==> src/rtl/alu_exec_if.sv <==
`default_nettype none
`timescale 1ns/1ps
// ============================================================================
// Module      : alu_exec_if
// Description : Operand / result bundle between the operand-select stage,
//               the execute stage (alu_exec) and write-back.
//               master = operand stage side, slave = execute stage side.
// Revision    : 1.0  initial release
// ============================================================================
interface alu_exec_if #(
  parameter int WIDTH = 16
);
  logic             en_in;
  logic [WIDTH-1:0] alu_a;
  logic [WIDTH-1:0] alu_b;
  logic [3:0]       alu_func;
  logic [WIDTH-1:0] alu_out;
  logic             zf;
  logic             nf;
  logic             cf;
  logic             vf;
  logic             en_out;
  logic             busy;

  modport master (
    output en_in, alu_a, alu_b, alu_func,
    input  alu_out, zf, nf, cf, vf, en_out, busy
  );

  modport slave (
    input  en_in, alu_a, alu_b, alu_func,
    output alu_out, zf, nf, cf, vf, en_out, busy
  );
endinterface
`default_nettype wire

==> src/rtl/alu_exec.sv <==
`default_nettype none
`timescale 1ns/1ps
// ============================================================================
// Module      : alu_exec
// Description : 16-bit execute stage. Single-cycle add/sub/logic/shift/
//               compare ops; optional iterative shift-add multiply.
//               Config macro: ALU_MUL_EN (defined = multiply compiled in,
//               undefined = opcode 11 behaves as reserved, busy tied low).
// Revision    : 1.0  initial release
// ============================================================================
module alu_exec #(
  parameter int WIDTH = 16
) (
  input  logic      clk,
  input  logic      rst,
  alu_exec_if.slave bus
);

  localparam int c_SHW = $clog2(WIDTH);
  localparam int c_MSB = WIDTH - 1;

  localparam logic [3:0] c_OP_ADD   = 4'd0;
  localparam logic [3:0] c_OP_SUB   = 4'd1;
  localparam logic [3:0] c_OP_AND   = 4'd2;
  localparam logic [3:0] c_OP_OR    = 4'd3;
  localparam logic [3:0] c_OP_XOR   = 4'd4;
  localparam logic [3:0] c_OP_NOT   = 4'd5;
  localparam logic [3:0] c_OP_SLL   = 4'd6;
  localparam logic [3:0] c_OP_SRL   = 4'd7;
  localparam logic [3:0] c_OP_SRA   = 4'd8;
  localparam logic [3:0] c_OP_PASSB = 4'd9;
  localparam logic [3:0] c_OP_CMP   = 4'd10;
`ifdef ALU_MUL_EN
  localparam logic [3:0] c_OP_MUL   = 4'd11;
`endif

  // Registered outputs
  logic [WIDTH-1:0] r_alu_out;
  logic             r_zf, r_nf, r_cf, r_vf;
  logic             r_en_out;

  // Single-cycle datapath
  logic [c_SHW-1:0] w_sh;
  logic [WIDTH:0]   w_sum, w_diff, w_shl, w_shr, w_sra;
  logic [WIDTH-1:0] w_res;
  logic [WIDTH-1:0] w_flag_val;
  logic             w_cf, w_vf;

  // Next-state values
  logic [WIDTH-1:0] w_alu_out_nxt;
  logic             w_zf_nxt, w_nf_nxt, w_cf_nxt, w_vf_nxt;
  logic             w_en_out_nxt;

  assign w_sh = bus.alu_b[c_SHW-1:0];

  // Combinational result and flags for every single-cycle opcode
  always_comb begin
    w_sum  = {1'b0, bus.alu_a} + {1'b0, bus.alu_b};
    w_diff = {1'b0, bus.alu_a} - {1'b0, bus.alu_b};
    // Shift with one guard bit so the last bit shifted out lands in it;
    // a zero shift leaves the guard bit 0, giving cf = 0 for free.
    w_shl  = {1'b0, bus.alu_a} << w_sh;
    w_shr  = {bus.alu_a, 1'b0} >> w_sh;
    w_sra  = $unsigned($signed({bus.alu_a, 1'b0}) >>> w_sh);
    w_res  = bus.alu_a;
    w_cf   = 1'b0;
    w_vf   = 1'b0;
    case (bus.alu_func)
      c_OP_ADD: begin
        w_res = w_sum[c_MSB:0];
        w_cf  = w_sum[WIDTH];
        w_vf  = (bus.alu_a[c_MSB] == bus.alu_b[c_MSB]) &&
                (w_sum[c_MSB] != bus.alu_a[c_MSB]);
      end
      c_OP_SUB, c_OP_CMP: begin
        w_res = w_diff[c_MSB:0];
        w_cf  = w_diff[WIDTH];
        w_vf  = (bus.alu_a[c_MSB] != bus.alu_b[c_MSB]) &&
                (w_diff[c_MSB] != bus.alu_a[c_MSB]);
      end
      c_OP_AND:   w_res = bus.alu_a & bus.alu_b;
      c_OP_OR:    w_res = bus.alu_a | bus.alu_b;
      c_OP_XOR:   w_res = bus.alu_a ^ bus.alu_b;
      c_OP_NOT:   w_res = ~bus.alu_a;
      c_OP_SLL: begin
        w_res = w_shl[c_MSB:0];
        w_cf  = w_shl[WIDTH];
      end
      c_OP_SRL: begin
        w_res = w_shr[WIDTH:1];
        w_cf  = w_shr[0];
      end
      c_OP_SRA: begin
        w_res = w_sra[WIDTH:1];
        w_cf  = w_sra[0];
      end
      c_OP_PASSB: w_res = bus.alu_b;
      default:    w_res = bus.alu_a;
    endcase
    w_flag_val = w_res;
  end

`ifdef ALU_MUL_EN
  typedef enum logic [0:0] {
    S_IDLE = 1'b0,
    S_MUL  = 1'b1
  } state_t;

  localparam logic [c_SHW-1:0] c_CNT_ONE = {{(c_SHW-1){1'b0}}, 1'b1};

  state_t             r_state, w_state_nxt;
  logic [WIDTH-1:0]   r_mcand, w_mcand_nxt;
  logic [WIDTH-1:0]   r_mplier, w_mplier_nxt;
  logic [2*WIDTH-1:0] r_acc, w_acc_nxt, w_acc_step;
  logic [c_SHW-1:0]   r_cnt, w_cnt_nxt;
  logic               r_busy, w_busy_nxt;

  // Next-state / output decode: single-cycle issue, multiply start and
  // one shift-add iteration per cycle while in S_MUL
  always_comb begin
    w_state_nxt   = r_state;
    w_alu_out_nxt = r_alu_out;
    w_zf_nxt      = r_zf;
    w_nf_nxt      = r_nf;
    w_cf_nxt      = r_cf;
    w_vf_nxt      = r_vf;
    w_en_out_nxt  = 1'b0;
    w_busy_nxt    = 1'b0;
    w_mcand_nxt   = r_mcand;
    w_mplier_nxt  = r_mplier;
    w_acc_nxt     = r_acc;
    w_cnt_nxt     = r_cnt;
    w_acc_step    = r_acc + ({{WIDTH{1'b0}}, r_mcand} << r_cnt);
    case (r_state)
      S_IDLE: begin
        if (bus.en_in) begin
          if (bus.alu_func == c_OP_MUL) begin
            w_mcand_nxt  = bus.alu_a;
            w_mplier_nxt = bus.alu_b;
            w_acc_nxt    = '0;
            w_cnt_nxt    = '0;
            w_busy_nxt   = 1'b1;
            w_state_nxt  = S_MUL;
          end else begin
            // CMP updates flags only; the result register keeps its value
            if (bus.alu_func != c_OP_CMP) begin
              w_alu_out_nxt = w_res;
            end
            w_zf_nxt     = (w_flag_val == '0);
            w_nf_nxt     = w_flag_val[c_MSB];
            w_cf_nxt     = w_cf;
            w_vf_nxt     = w_vf;
            w_en_out_nxt = 1'b1;
          end
        end
      end
      S_MUL: begin
        if (r_mplier[0]) begin
          w_acc_nxt = w_acc_step;
        end
        w_mplier_nxt = r_mplier >> 1;
        w_cnt_nxt    = r_cnt + c_CNT_ONE;
        if (&r_cnt) begin
          // Last iteration: publish the low half, flag a truncated product
          w_alu_out_nxt = w_acc_nxt[c_MSB:0];
          w_zf_nxt      = (w_acc_nxt[c_MSB:0] == '0);
          w_nf_nxt      = w_acc_nxt[c_MSB];
          w_cf_nxt      = |w_acc_nxt[2*WIDTH-1:WIDTH];
          w_vf_nxt      = |w_acc_nxt[2*WIDTH-1:WIDTH];
          w_en_out_nxt  = 1'b1;
          w_state_nxt   = S_IDLE;
        end else begin
          w_busy_nxt = 1'b1;
        end
      end
      default: w_state_nxt = S_IDLE;
    endcase
  end

  // State register and multiply working registers
  always_ff @(posedge clk or posedge rst) begin
    if (rst) begin
      r_state  <= S_IDLE;
      r_mcand  <= '0;
      r_mplier <= '0;
      r_acc    <= '0;
      r_cnt    <= '0;
      r_busy   <= 1'b0;
    end else begin
      r_state  <= w_state_nxt;
      r_mcand  <= w_mcand_nxt;
      r_mplier <= w_mplier_nxt;
      r_acc    <= w_acc_nxt;
      r_cnt    <= w_cnt_nxt;
      r_busy   <= w_busy_nxt;
    end
  end

  assign bus.busy = r_busy;
`else
  // Next-value decode for the single-cycle-only build
  always_comb begin
    w_alu_out_nxt = r_alu_out;
    w_zf_nxt      = r_zf;
    w_nf_nxt      = r_nf;
    w_cf_nxt      = r_cf;
    w_vf_nxt      = r_vf;
    w_en_out_nxt  = 1'b0;
    if (bus.en_in) begin
      // CMP updates flags only; the result register keeps its value
      if (bus.alu_func != c_OP_CMP) begin
        w_alu_out_nxt = w_res;
      end
      w_zf_nxt     = (w_flag_val == '0);
      w_nf_nxt     = w_flag_val[c_MSB];
      w_cf_nxt     = w_cf;
      w_vf_nxt     = w_vf;
      w_en_out_nxt = 1'b1;
    end
  end

  assign bus.busy = 1'b0;
`endif

  // Result, flag and result-valid registers
  always_ff @(posedge clk or posedge rst) begin
    if (rst) begin
      r_alu_out <= '0;
      r_zf      <= 1'b0;
      r_nf      <= 1'b0;
      r_cf      <= 1'b0;
      r_vf      <= 1'b0;
      r_en_out  <= 1'b0;
    end else begin
      r_alu_out <= w_alu_out_nxt;
      r_zf      <= w_zf_nxt;
      r_nf      <= w_nf_nxt;
      r_cf      <= w_cf_nxt;
      r_vf      <= w_vf_nxt;
      r_en_out  <= w_en_out_nxt;
    end
  end

  assign bus.alu_out = r_alu_out;
  assign bus.zf      = r_zf;
  assign bus.nf      = r_nf;
  assign bus.cf      = r_cf;
  assign bus.vf      = r_vf;
  assign bus.en_out  = r_en_out;

endmodule
`default_nettype wire

==> src/flat_wrapper.sv <==
// flat-port wrapper written by rule: the top's interface ports become plain ports
module alu_exec_flat 
#(
  parameter int WIDTH = 16
)
  (clk, rst, bus_en_in, bus_alu_a, bus_alu_b, bus_alu_func, bus_alu_out, bus_zf, bus_nf, bus_cf, bus_vf, bus_en_out, bus_busy);
  alu_exec_if #(.WIDTH(WIDTH)) bus_i ();
  input  logic clk;
  input  logic rst;
  input wire logic [$bits(bus_i.en_in)-1:0] bus_en_in;
  input wire logic [$bits(bus_i.alu_a)-1:0] bus_alu_a;
  input wire logic [$bits(bus_i.alu_b)-1:0] bus_alu_b;
  input wire logic [$bits(bus_i.alu_func)-1:0] bus_alu_func;
  output wire logic [$bits(bus_i.alu_out)-1:0] bus_alu_out;
  output wire logic [$bits(bus_i.zf)-1:0] bus_zf;
  output wire logic [$bits(bus_i.nf)-1:0] bus_nf;
  output wire logic [$bits(bus_i.cf)-1:0] bus_cf;
  output wire logic [$bits(bus_i.vf)-1:0] bus_vf;
  output wire logic [$bits(bus_i.en_out)-1:0] bus_en_out;
  output wire logic [$bits(bus_i.busy)-1:0] bus_busy;
  assign bus_i.en_in = bus_en_in;
  assign bus_i.alu_a = bus_alu_a;
  assign bus_i.alu_b = bus_alu_b;
  assign bus_i.alu_func = bus_alu_func;
  assign bus_alu_out = bus_i.alu_out;
  assign bus_zf = bus_i.zf;
  assign bus_nf = bus_i.nf;
  assign bus_cf = bus_i.cf;
  assign bus_vf = bus_i.vf;
  assign bus_en_out = bus_i.en_out;
  assign bus_busy = bus_i.busy;
  alu_exec #(.WIDTH(WIDTH)) u_core (.clk(clk), .rst(rst), .bus(bus_i));
endmodule
==> config.mk <==
export PLATFORM = asap7
export DESIGN_NAME = alu_exec_flat
export DESIGN_NICKNAME = d
export VERILOG_FILES = /design/src/rtl/alu_exec_if.sv /design/src/rtl/alu_exec.sv /design/src/flat_wrapper.sv
export SDC_FILE = /design/constraint.sdc
export NUM_CORES = 1
export LEC_CHECK = 0
export ABC_AREA = 1
export ABC_CLOCK_PERIOD_IN_PS = 830
export BUFFER_PORTS_ARGS = -buffer_cell BUFx2_ASAP7_75t_R
export CAP_MARGIN = 20
export CORE_UTILIZATION = 65
export CORNER = TC
export DETAILED_ROUTE_END_ITERATION = 16
export HOLD_SLACK_MARGIN = 15.0
export MAX_ROUTING_LAYER = M5
export PLACE_DENSITY = 0.95
export RECOVER_POWER = 50
export SLEW_MARGIN = 10
export SYNTH_ARGS = -nofsm -noshare
export SYNTH_HDL_FRONTEND = slang
export SYNTH_SLANG_ARGS = --single-unit
==> constraint.sdc <==
# times in ps, capacitances in fF
create_clock -name clk -period 830 [get_ports clk]
set_clock_uncertainty 20 [all_clocks]
set_input_delay 41.5 -clock clk [delete_from_list [all_inputs] [get_ports clk]]
set_output_delay 41.5 -clock clk [all_outputs]
set_load 2 [all_outputs]
==> Word-level counts from Yosys, hierarchy flattened <==
Index checks and enable logic that the tools add are counted.
{ "classes": {"addsub": 2, "bitwise_logic": 4, "shifts": 3, "reduce_logical": 6, "muxes": 4, "n_eq_ne": 15} }
{ "op_table": {"columns": ["op", "n"], "rows": [
  ["16-bit case mux with 10 select lines", 1],
  ["16-bit by 16-bit adder with 17-bit output", 1],
  ["16-bit by 4-bit << shifter with 17-bit output", 1],
  ["17-bit by 4-bit right shift with 17-bit output", 1],
  ["17-bit by 4-bit >>> shifter with 17-bit output", 1],
  ["16-bit by 16-bit subtractor with 17-bit output", 1],
  ["16-bit bitwise AND", 1],
  ["4-bit by 3-bit == test with 1-bit output, second input constant", 4],
  ["16-bit logical NOT", 1],
  ["16-bit NOT", 1],
  ["16-bit bitwise OR", 1],
  ["16-bit XOR", 1],
  ["4-bit == test, second input constant", 3],
  ["4-bit by 2-bit == test with 1-bit output, second input constant", 2],
  ["1-bit case mux with 5 select lines", 1],
  ["4-bit by 1-bit == test with 1-bit output, second input constant", 1],
  ["4-bit logical NOT", 1],
  ["4-bit inequality test, second input constant", 1],
  ["1-bit inequality test", 3],
  ["1-bit logical AND", 2],
  ["1-bit case mux with 2 select lines", 1],
  ["2-bit AND reduction", 1],
  ["2-bit OR reduction", 1],
  ["1-bit == test", 1],
  ["1-bit 2-to-1 mux", 1]
]} }
{ "word_totals": {"in_bits": 39, "output_inout_bits": 22, "wordCells": 40, "register_bits": 21} }

==> Longest topological paths before layout <==
Gate-level depths: netlist of the first run.
{ "logic_depth": {"ltp_word": 4, "ltp_mapped": 21} }

==> Worst setup path before layout of the first run <==
Ideal clock, no wire load.
{ "synth_timing": {"path_type": "in2reg", "startpoint": "input bus_alu_b[5]", "endpoint": "register u_core.r_zf (netlist: u_core.bus.zf)", "cell_stages": 20, "setup_ps": 28.0, "arrival_time_ps": 433.1, "t_required_ps": 782.0, "slack_ps": 348.9, "path_cell_list": "BUFx3 -> XOR2x2 -> NAND2x1 -> NOR2x1 -> NAND2x1 -> NAND2x1 -> AOI21x1 -> INVx1 -> AO21x1 -> BUFx2 -> FAx1 -> INVx1 -> AOI221x1 -> AND3x1 -> NAND2x1 -> AOI21x1 -> NAND2x1 -> NOR2x1 -> NAND3x1 -> OAI21x1"} }
{ "synth_between": {"elab_chain_cells": 3, "elab_cells_between_ends": 7, "classes_between": "add/sub (2); mux (1); bitwise (3); reduce/logical (1)"} }
{ "synth_rtl": {"columns": ["item", "line", "source"], "rows": [
  ["start: declaration", "flat_wrapper.sv:12", "input wire logic [$bits(bus_i.alu_b)-1:0] bus_alu_b;"],
  ["16-bit by 16-bit subtractor with 17-bit output (tied with other cells)", "alu_exec.sv:59", "w_diff = {1'b0, bus.alu_a} - {1'b0, bus.alu_b};"],
  ["16-bit case mux with 10 select lines (*)", "alu_exec.sv:68", "case (bus.alu_func)"],
  ["16-bit logical NOT (*)", "alu_exec.sv:214", "w_zf_nxt = (w_flag_val == '0);"],
  ["end signal: assignment", "alu_exec.sv:236", "r_zf <= w_zf_nxt;"],
  ["end: declaration", "alu_exec.sv:39", "logic r_zf, r_nf, r_cf, r_vf;"]
]} }
Mark *: on every way between the ends. The rest lies on a longest branch, timed or not.
A chain may end at the register's enable or synchronous reset.

==> Worst setup path after layout of the first run <==
{ "layout_timing": {"startpoint": "input bus_alu_b[2]", "endpoint": "register u_core.r_zf (netlist: u_core.bus.zf)"} }
{ "layout_between": {"elab_chain_cells": 3, "elab_cells_between_ends": 10, "classes_between": "add/sub (2); shift (3); mux (1); bitwise (3); reduce/logical (1)"} }
{ "layout_rtl": {"columns": ["item", "line"], "rows": [
  ["16-bit by 16-bit subtractor with 17-bit output (tied with other cells)", "alu_exec.sv:59"],
  ["16-bit case mux with 10 select lines (*)", "alu_exec.sv:68"],
  ["16-bit logical NOT (*)", "alu_exec.sv:214"]
]} }
Marks and branches as above.

==> results of run 1 <==
==> stage by stage <==
stage | setup WS (ps) | total power, mW | hold slack (ps)
global route | 279.4 | 0.2089 | 23.22
detailed placement | 250.2 | 0.1798 | 33.35
global placement | 264.8 | 0.1770 | 33.02
finish | 296.9 | 0.2020 | 20.52
floorplan | 348.9 | 0.1587 | 11.12
CTS | 304.6 | 0.2001 | 21.66
==> sequential cells by signal (all words and copies together) (netlist names) <==
signal              cells
u_core.bus.cf           1
u_core.bus.alu_out     16
u_core.bus.nf           1
u_core.bus.en_out       1
u_core.bus.zf           1
u_core.bus.vf           1
==> cell families after synthesis <==
group	Yosys count
adders and majority gates	6
AOI/OAI and AO/OA	326
and+or+nand+nor	465
buffers and inverters	189
other	2
DFF	21
xor gates and xnor gates	25
==> how the worst max path moves through the flow <==
stage | cells past startpoint | endpoint | startpoint | slack, ps
global route | 18 | u_core.bus.zf | bus_alu_b[2] | 279
global placement | 18 | u_core.bus.zf | bus_alu_b[2] | 265
CTS | 18 | u_core.bus.zf | bus_alu_b[2] | 305
detailed placement | 18 | u_core.bus.zf | bus_alu_b[2] | 250
floorplan | 20 | u_core.bus.zf | bus_alu_b[5] | 349
finish | 18 | u_core.bus.zf | bus_alu_b[2] | 297
==> power breakdown <==
| part | total (mW) | internal, mW | switching [mW] |
|---|---|---|---|
| clock network | 0.0204 | 0.0116 | 0.00885 |
| logic | 0.150 | 0.0521 | 0.0979 |
| registers | 0.0315 | 0.0291 | 0.00238 |
| total | 0.202 | 0.0927 | 0.109 |
==> area by class of cell <==
| cell class | instances | area [sq um] | area share [%] |
|---|---|---|---|
| Tap cell | 92 | 2.683 | 2.447 |
| Multi-Input combinational cell | 822 | 86.17 | 78.59 |
| Sequential cell | 21 | 7.961 | 7.261 |
| Inverter | 142 | 6.444 | 5.878 |
| Clock buffer | 4 | 0.5103 | 0.4654 |
| Tie cell | 22 | 0.9623 | 0.8777 |
| Timing Repair Buffer | 66 | 4.913 | 4.481 |
==> layer usage <==
metal,track usage [%],vias up
M1,-,3402
M2,31.30,4744
M3,33.91,720
M4,2.587,86
M5,3.258,0
M6,-,0
M7,-,-
==> cells in the final DEF, fill, tap and decap left out, types with 2 or more instances in the layout <==
cell	count
AOI21x1	106
NAND2x1	185
OR2x2	2
OAI21x1	105
NAND3x1	34
DFFASRHQNx1	21
AOI221x1	2
AO21x1	69
AO221x1	2
NOR2x1	151
INVx2	14
XOR2x2	17
AND2x2	44
AO22x1	6
TIEHIx1	21
BUFx3	2
INVx1	127
NOR2x2	7
BUFx4	3
OA21x2	20
NOR3x1	12
XNOR2x2	7
AOI22x1	9
OAI22x1	3
FAx1	3
BUFx2	63
OR3x1	4
AOI211x1	2
AND3x1	22
MAJx2	3
==> worst max-delay path, stage by stage <==
cell,delay (ps)
BUFx2,82
NAND2x1,61
OAI21x1,32
NAND2x1,28
NAND2x1,15
AOI21x1,18
INVx1,16
AO21x1,34
FAx1,47
INVx1,16
AOI221x1,19
AND3x1,28
NAND2x1,15
AOI21x1,19
NAND2x1,27
NOR2x1,18
NAND3x1,18
OAI21x1,11
==> run metrics, run 1 <==
core area 156.9 sq um; gr ovfl total 0; Setup CP Type input port to flip-flop; number of inserted diodes 0; final std cells w/o fill 1,169; routed wl M3 1389 microns; die width 14.71 microns; pin count of the biggest net entering global routing 45; drt first pass iters 4; Yosys top cell by area NAND2x1; Fill cells 769; Total Routing Usage GR 19.34%; cell with the most instances after synthesis NAND2x1; Max Buffers Root-to-Sink 2; f_max 1876 MHz; min Tclk post-route 533.1 ps; Register-to-Register Path Depth 2; Worst Tran Pin Value 245.4 ps; cell area after synthesis 105.0 sq um; Top Ports 61; reg-to-reg startpoint u_core.bus.alu_out[8]; # rows 46; dominant synthesized flop cell DFFASRHQNx1; Mapped Cells 1,034; final setup vio count 0; sequential area share after synthesis 7.583%; clock-pin slew on the worst setup and hold paths 22 ps; post-cts resize count 0; P_leak 77.91 nW; Core Util, Final 69.86%; synth cell count leaders NAND2x1, NOR2x1, INVx1; Post-DP HPWL 2241 microns; outcome completed; final worst path period share 64.23%; Root Driver BUFx4; initial core utilization 66.89%; Simple-Gate Fraction of Synth Area 42.49%; kind of path behind the tightest hold check input port to asynchronous set/reset pin; FFs w/ async S/R, synth 100.0%; Layout area overhead 4.445%; Yosys warnings 1; PwrDens 1842 nW/um^2; Setup Buffers After CTS 0; relative slew slack 23.32%; starting DRC count in detailed routing 215; adder-cell share of the synthesized area 0.9583%; WP data arrival 559 ps; NumNets Final 1,120; reg2reg end u_core.bus.alu_out[8]; Clk Latency, worst-skew pair 53 ps; wl on M2 768 microns; post-synth top area share 15.42%; Max-Cap Viols 0; TritonCTS clock tree built; main combinational cell family by area after synthesis simple AND/OR/NAND/NOR gates; CP required 856 ps; syn avg cell area 0.1015 sq um; wire length of the first global-routing pass 4078 microns; die area 216.3 sq um; Hold Vio Cnt, Final 0; Slew Limit Fails 0; CTS Hold Bufs 4; drt wl/cell 2.238 microns; Buffers on Ports 59; drt drc 0; CTS Buf Count 3; Critical Path Start Type input port; Final ANT Viol Nets 0; vias in the first global route 8,343; number of H-tree levels 1; xor and xnor area share after synthesis 3.833%; CP Max Fanout 44; FF-to-FF setup slack 691 ps; # placed instances 1,160; Die Ht 14.71 microns; setup_tns 0 ps; clock sinks 21; Routability Congestion 0.7482; placed cell areas 108.7 sq um; vias 8,952; cell area after layout 109.6 sq um; CP Capture Type flip-flop; Top Metal Used M5; top cells by area, synth NAND2x1, NOR2x1, AOI21x1, OAI21x1, DFFASRHQNx1; M4 WL post-DR 375 microns; via/cell ratio 7.658; synth unique cells 41; compound-gate portion of the synthesized area 34.81%; Synth Register Bits 21; RSZ-0062 raised after global routing false; share of cells above drive strength 1 17.55%; Worst IR Drop VDD 517.3 uV; WL final 2616 microns
Note: power is estimated with default switching activity, not from simulation.
==> run 2: changes to the inputs <==
Settings changed: ABC_CLOCK_PERIOD_IN_PS 830 to 440, CORE_UTILIZATION 65 to 57, PLACE_DENSITY 0.95 to 0.92.
Clock period 830 ps to 440 ps, I/O delays scaled along.
==> run 2 against run 1 <==
  * Sequential cell count unchanged
  * Count of clock-buffer cells in the layout unchanged
  * Largest cell class unchanged
  * Power increased by 98%
  * Sequential share of layout area down 0.36 points
==> run metrics, run 2 (synthesis results as in run 1) <==
outcome completed; Fin Hold WS 19.88 ps; NumNets Final 1,180; CP required 453 ps; TritonCTS clock tree built; CP cell instances BUFx2 -> XOR2x2 -> NAND2x2 -> NOR2x1 -> NAND2x1 -> NAND2x1 -> AOI21x1 -> INVx1 -> AO21x1 -> FAx1 -> INVx1 -> AOI221x1 -> AND3x1 -> NAND2x1 -> AOI21x1 -> NAND2x1 -> NOR2x1 -> NAND3x1 -> OAI21x1; Layout area overhead 9.903%; Post-DP HPWL 2430 microns; DP Worst Slack -6.092 ps; slowest cell on the critical path XOR2x2; initial core utilization 58.78%; f_max 2536 MHz; drt wl/cell 2.304 microns; Total Routing Usage GR 18.13%; most frequent cells in the layout NAND2x1, NOR2x1, INVx1, AOI21x1, OAI21x1; post-route setup slack 45.67 ps; clock-pin slew on the worst setup and hold paths 21 ps; # placed instances 1,223; most frequent CP cell NAND2x1; Setup CP Type input port to flip-flop; # rows 49; final worst path period share 89.62%; Worst Tran Pin Value 170.6 ps; Worst IR Drop VDD 1291 uV; WL final 2846 microns; Final ANT Viol Nets 0; pin count of the biggest net entering global routing 45; PwrDens 3463 nW/um^2; gr ovfl total 0; Hold Vio Cnt, Final 0; core area 178.6 sq um; drt drc 0; number of inserted diodes 0; starting DRC count in detailed routing 229; family with the most delay on the worst path simple AND/OR/NAND/NOR gates; WP data arrival 407 ps; Root Driver BUFx4; number of H-tree levels 1; Die Ht 15.57 microns; final std cells w/o fill 1,235; Setup Buffers After CTS 0; CTS Buf Count 3; Routability Congestion 0.7510; via/cell ratio 7.702; share of cells above drive strength 1 22.16%; min Tclk post-route 394.3 ps; die area 242.4 sq um; relative slew slack 46.69%; vias in the first global route 8,542; Max-Cap Viols 0; vias 9,512; Fill cells 903; Max Buffers Root-to-Sink 2; clock sinks 21; Top Ports 61; final setup vio count 0; RSZ-0062 raised after global routing false; Critical Path Start Type input port; kind of path behind the tightest hold check input port to asynchronous set/reset pin; setup_tns 0 ps; Clk Latency, worst-skew pair 52 ps; P_leak 85.20 nW; die width 15.57 microns; most common cell after layout, fill and taps aside NAND2x1; Buffers on Ports 59; Slew Limit Fails 0; CP Max Fanout 6; CP Capture Type flip-flop; WP buf/inv 3; drt first pass iters 4; Largest register FFs 16; Largest stage delay, worst path 43 ps; post-cts resize count 0; wire length of the first global-routing pass 4363 microns
-- run 2: cell types whose count changed in the layout (fill, tap and decap cells not counted), sizes merged --
cell  previous run  this run
BUF             70       130
-- run 2: layout make-up --
class / count / area, sq um / area share, %
tap: 98 / 2.858 / 2.477
timing repair buffer: 126 / 10.34 / 8.960
sequential: 21 / 7.961 / 6.900
inverter: 142 / 6.459 / 5.598
multi-input combinational: 822 / 86.28 / 74.79
clock buffer: 4 / 0.5103 / 0.4423
tie: 22 / 0.9623 / 0.8341
-- run 2: metrics by stage --
step / utilization, % / area [sq um] / power, mW
floorplan: - / 106.5 / 0.3016
global placement: 63.98 / 114.3 / 0.3512
detailed placement: 63.98 / 114.3 / 0.3565
CTS: 64.60 / 115.4 / 0.3959
global route: 64.60 / 115.4 / 0.4122
finish: 64.60 / 115.4 / 0.3996
-- run 2: power breakdown --
part / switching [mW] / leakage (nW) / internal (mW)
logic: 0.191 / 81.0 / 0.110
registers: 0.00431 / 3.51 / 0.0549
clock network: 0.0171 / 0.665 / 0.0219
-- run 2: worst min-delay path, stage by stage --
cell and delay, ps:
BUFx2 15, BUFx2 17, BUFx2 17, INVx1 64
-- run 2: routing by layer --
metal | track usage [%] | wire length (microns) | vias up | share of wire [%]
M7 | - | 0 | - | 0
M6 | - | 0 | 0 | 0
M5 | 2.822 | 87 | 0 | 3.1
M4 | 3.298 | 477 | 89 | 17
M3 | 29.04 | 1405 | 927 | 49
M2 | 32.06 | 874 | 4973 | 31
M1 | - | - | 3523 | -
-- run 2: timing repair --
item / in CTS / in global routing
setup endpoints to repair: 0 / 0
endpoints found under the hold margin: 26 / 0
hold buffers: 8 / 0
-- run 2: worst paths after layout --
kind,depth (start not counted),from,endpoint,slack [ps]
setup / recovery,19,bus_alu_b[4],u_core.bus.zf,46
hold / removal,4,rst,u_core.bus.alu_out[1],20
setup reg to reg,2,u_core.bus.alu_out[7],u_core.bus.alu_out[7],303
hold reg to reg,1,u_core.bus.cf,u_core.bus.cf,44
max in group asynchronous,4,rst,u_core.bus.alu_out[9],348
min in group clk,5,bus_alu_a[0],u_core.bus.alu_out[0],21
==> run 3: changes to the inputs <==
==> constraint.sdc (replaced) <==
# times in ps, capacitances in fF
create_clock -name clk -period 440 [get_ports clk]
set_clock_uncertainty 20 [all_clocks]
set_input_delay 66 -clock clk [delete_from_list [all_inputs] [get_ports clk]]
set_output_delay 66 -clock clk [all_outputs]
set_load 2 [all_outputs]
==> run 3 against run 2 <==
  * Sequential power hardly changed
  * Wire length grew 10%
  * Highest routed layer unchanged
  * Combinational power increased by 13%
  * Non-clock buffer count up 106
  * Via count is 6.5% higher
  * Largest power group unchanged
  * Hold slack worse by 2.3 ps
  * The flow now finishes with violations (setup timing)
  * Global-route usage increased by 1.5 points
==> run metrics, run 3 (synthesis results as in run 1) <==
most frequent cells in the layout NAND2x1, BUFx3, NOR2x1, INVx1, AOI21x1; Register-to-Register Path Depth 2; number of inserted diodes 0; family with the most delay on the worst path simple AND/OR/NAND/NOR gates; CP Capture Type flip-flop; via/cell ratio 7.556; Hold Vio Cnt, Final 0; # rows 49; reg-to-reg startpoint u_core.bus.alu_out[5]; Root Driver BUFx4; gr ovfl total 0; final worst path period share 100.1%; WL final 3136 microns; pin count of the biggest net entering global routing 30; placed cell areas 124.3 sq um; setup_tns -0.3103 ps; Total Routing Usage GR 19.66%; Top Ports 61; drt first pass iters 6; kind of path behind the tightest hold check input port to flip-flop; FF-to-FF setup slack 300 ps; reg2reg end u_core.bus.alu_out[5]; final setup vio count 1; Worst Tran Pin Value 169.6 ps; Die Ht 15.57 microns; Post-DP HPWL 2672 microns; Max Buffers Root-to-Sink 2; routed wl M3 1609 microns; most common cell after layout, fill and taps aside NAND2x1; Largest stage delay, worst path 51 ps; CP Max Fanout 3; Power, Total 437.5 uW; Final ANT Viol Nets 0; Core Util, Final 70.47%; share of cells above drive strength 1 28.96%; post-route setup slack -0.3103 ps; outcome complete, but fails checks; failing checks setup timing; Setup CP Type input port to flip-flop; cell area after layout 125.9 sq um; number of H-tree levels 1; core area 178.6 sq um; slowest cell on the critical path FAx1; Buffers on Ports 59; drt wl/cell 2.339 microns; initial core utilization 58.78%; Worst IR Drop VDD 1875 uV; Critical Path Start Type input port; Fill cells 792; Routability Congestion 0.7617; Endpoint, Worst Hold u_core.bus.en_out; Layout area overhead 19.90%; WP buf/inv 4; WP data arrival 456 ps; clock-pin slew on the worst setup and hold paths 24 ps; FF+latch area 7.961 sq um; relative slew slack 47.01%; NumNets Final 1,286; PwrDens 3475 nW/um^2; hold-critical path depth 2; wl on M2 910 microns; die width 15.57 microns; clock sinks 21; wire length of the first global-routing pass 4716 microns; f_max 2271 MHz; most frequent CP cell NAND2x1; TritonCTS clock tree built; multi-input logic area 86.36 sq um; CP required 456 ps; min Tclk post-route 440.3 ps; Largest register FFs 16; starting DRC count in detailed routing 167; Hold Startpoint bus_en_in; CTS Buf Count 3; vias 10,130; Max-Cap Viols 0; M4 WL post-DR 491 microns; vias in the first global route 9,290; drt drc 0; die area 242.4 sq um; Slew Limit Fails 0; P_leak 100.6 nW; CP cell instances BUFx4f -> XOR2x2 -> NAND2x2 -> NOR2x1 -> NAND2x1 -> NAND2x1 -> AOI21x1 -> INVx1 -> AO21x2 -> FAx1 -> INVx1 -> AOI221x1 -> AND3x1 -> NAND2x1 -> AOI21x1 -> BUFx3 -> NOR2x1 -> AO21x1; Clk Latency, worst-skew pair 53 ps
run 3: cell type report:
cell class                 count  area share, %
multi-input combinational    822          68.61
inverter                     142          5.131
sequential                    21          6.325
tap                           98          2.270
clock buffer                   4         0.4054
tie                           22         0.7645
timing repair buffer         232          16.49
run 3: worst register-to-register path, delay by kind of cell (launching register included):
family           cells  stage delay, ps
AND/OR/NAND/NOR      1              18
AO/OA/AOI/OAI        1              20
flip-flops           1              68
run 3: power by group:
| group | switching (mW) | internal [mW] | total (mW) |
|---|---|---|---|
| clock network | 0.0170 | 0.0219 | 0.0389 |
| registers | 0.00437 | 0.0549 | 0.0592 |
| logic | 0.202 | 0.138 | 0.339 |
| total | 0.223 | 0.214 | 0.437 |
run 3: how the worst max path moves through the flow:
| stage | from | to | slack, ps | cells past startpoint |
|---|---|---|---|---|
| 2_1_floorplan | bus_alu_a[5] | u_core.bus.zf | -53 | 20 |
| 3_3_place_gp | bus_alu_a[4] | u_core.bus.zf | -42 | 19 |
| 3_5_place_dp | bus_alu_a[4] | u_core.bus.alu_out[15] | -64 | 18 |
| 4_1_cts | bus_alu_b[4] | u_core.bus.alu_out[15] | 2 | 19 |
| 5_1_grt | bus_alu_a[5] | u_core.bus.alu_out[15] | -6 | 18 |
| 6_report | bus_alu_a[5] | u_core.bus.alu_out[15] | -0.3 | 18 |
run 3: timing repair:
action                                 in CTS  in global routing
hold buffers                                1                  0
endpoints found under the hold margin       1                  0
cloned                                      0                  0
setup endpoints to repair                   3                  3
pin swaps                                   9                 13
gates resized for setup                     1                 23
setup buffers                               2                  3
run 3: through the flow:
step	cells	setup WS, ps	hold slack, ps
2_1_floorplan	1054	-52.69	35.62
3_3_place_gp	1331	-42.01	42.09
3_5_place_dp	1331	-63.89	41.93
4_1_cts	1338	1.653	17.56
5_1_grt	1341	-5.956	17.16
6_report	1341	-0.3103	17.54
run 3: layer usage:
metal | vias to the layer above | part of all wire [%] | track usage (%)
M7 | - | 0 | -
M6 | 0 | 0 | -
M5 | 0 | 4.0 | 3.325
M4 | 121 | 16 | 3.362
M3 | 952 | 51 | 33.11
M2 | 5324 | 29 | 32.79
M1 | 3736 | - | -
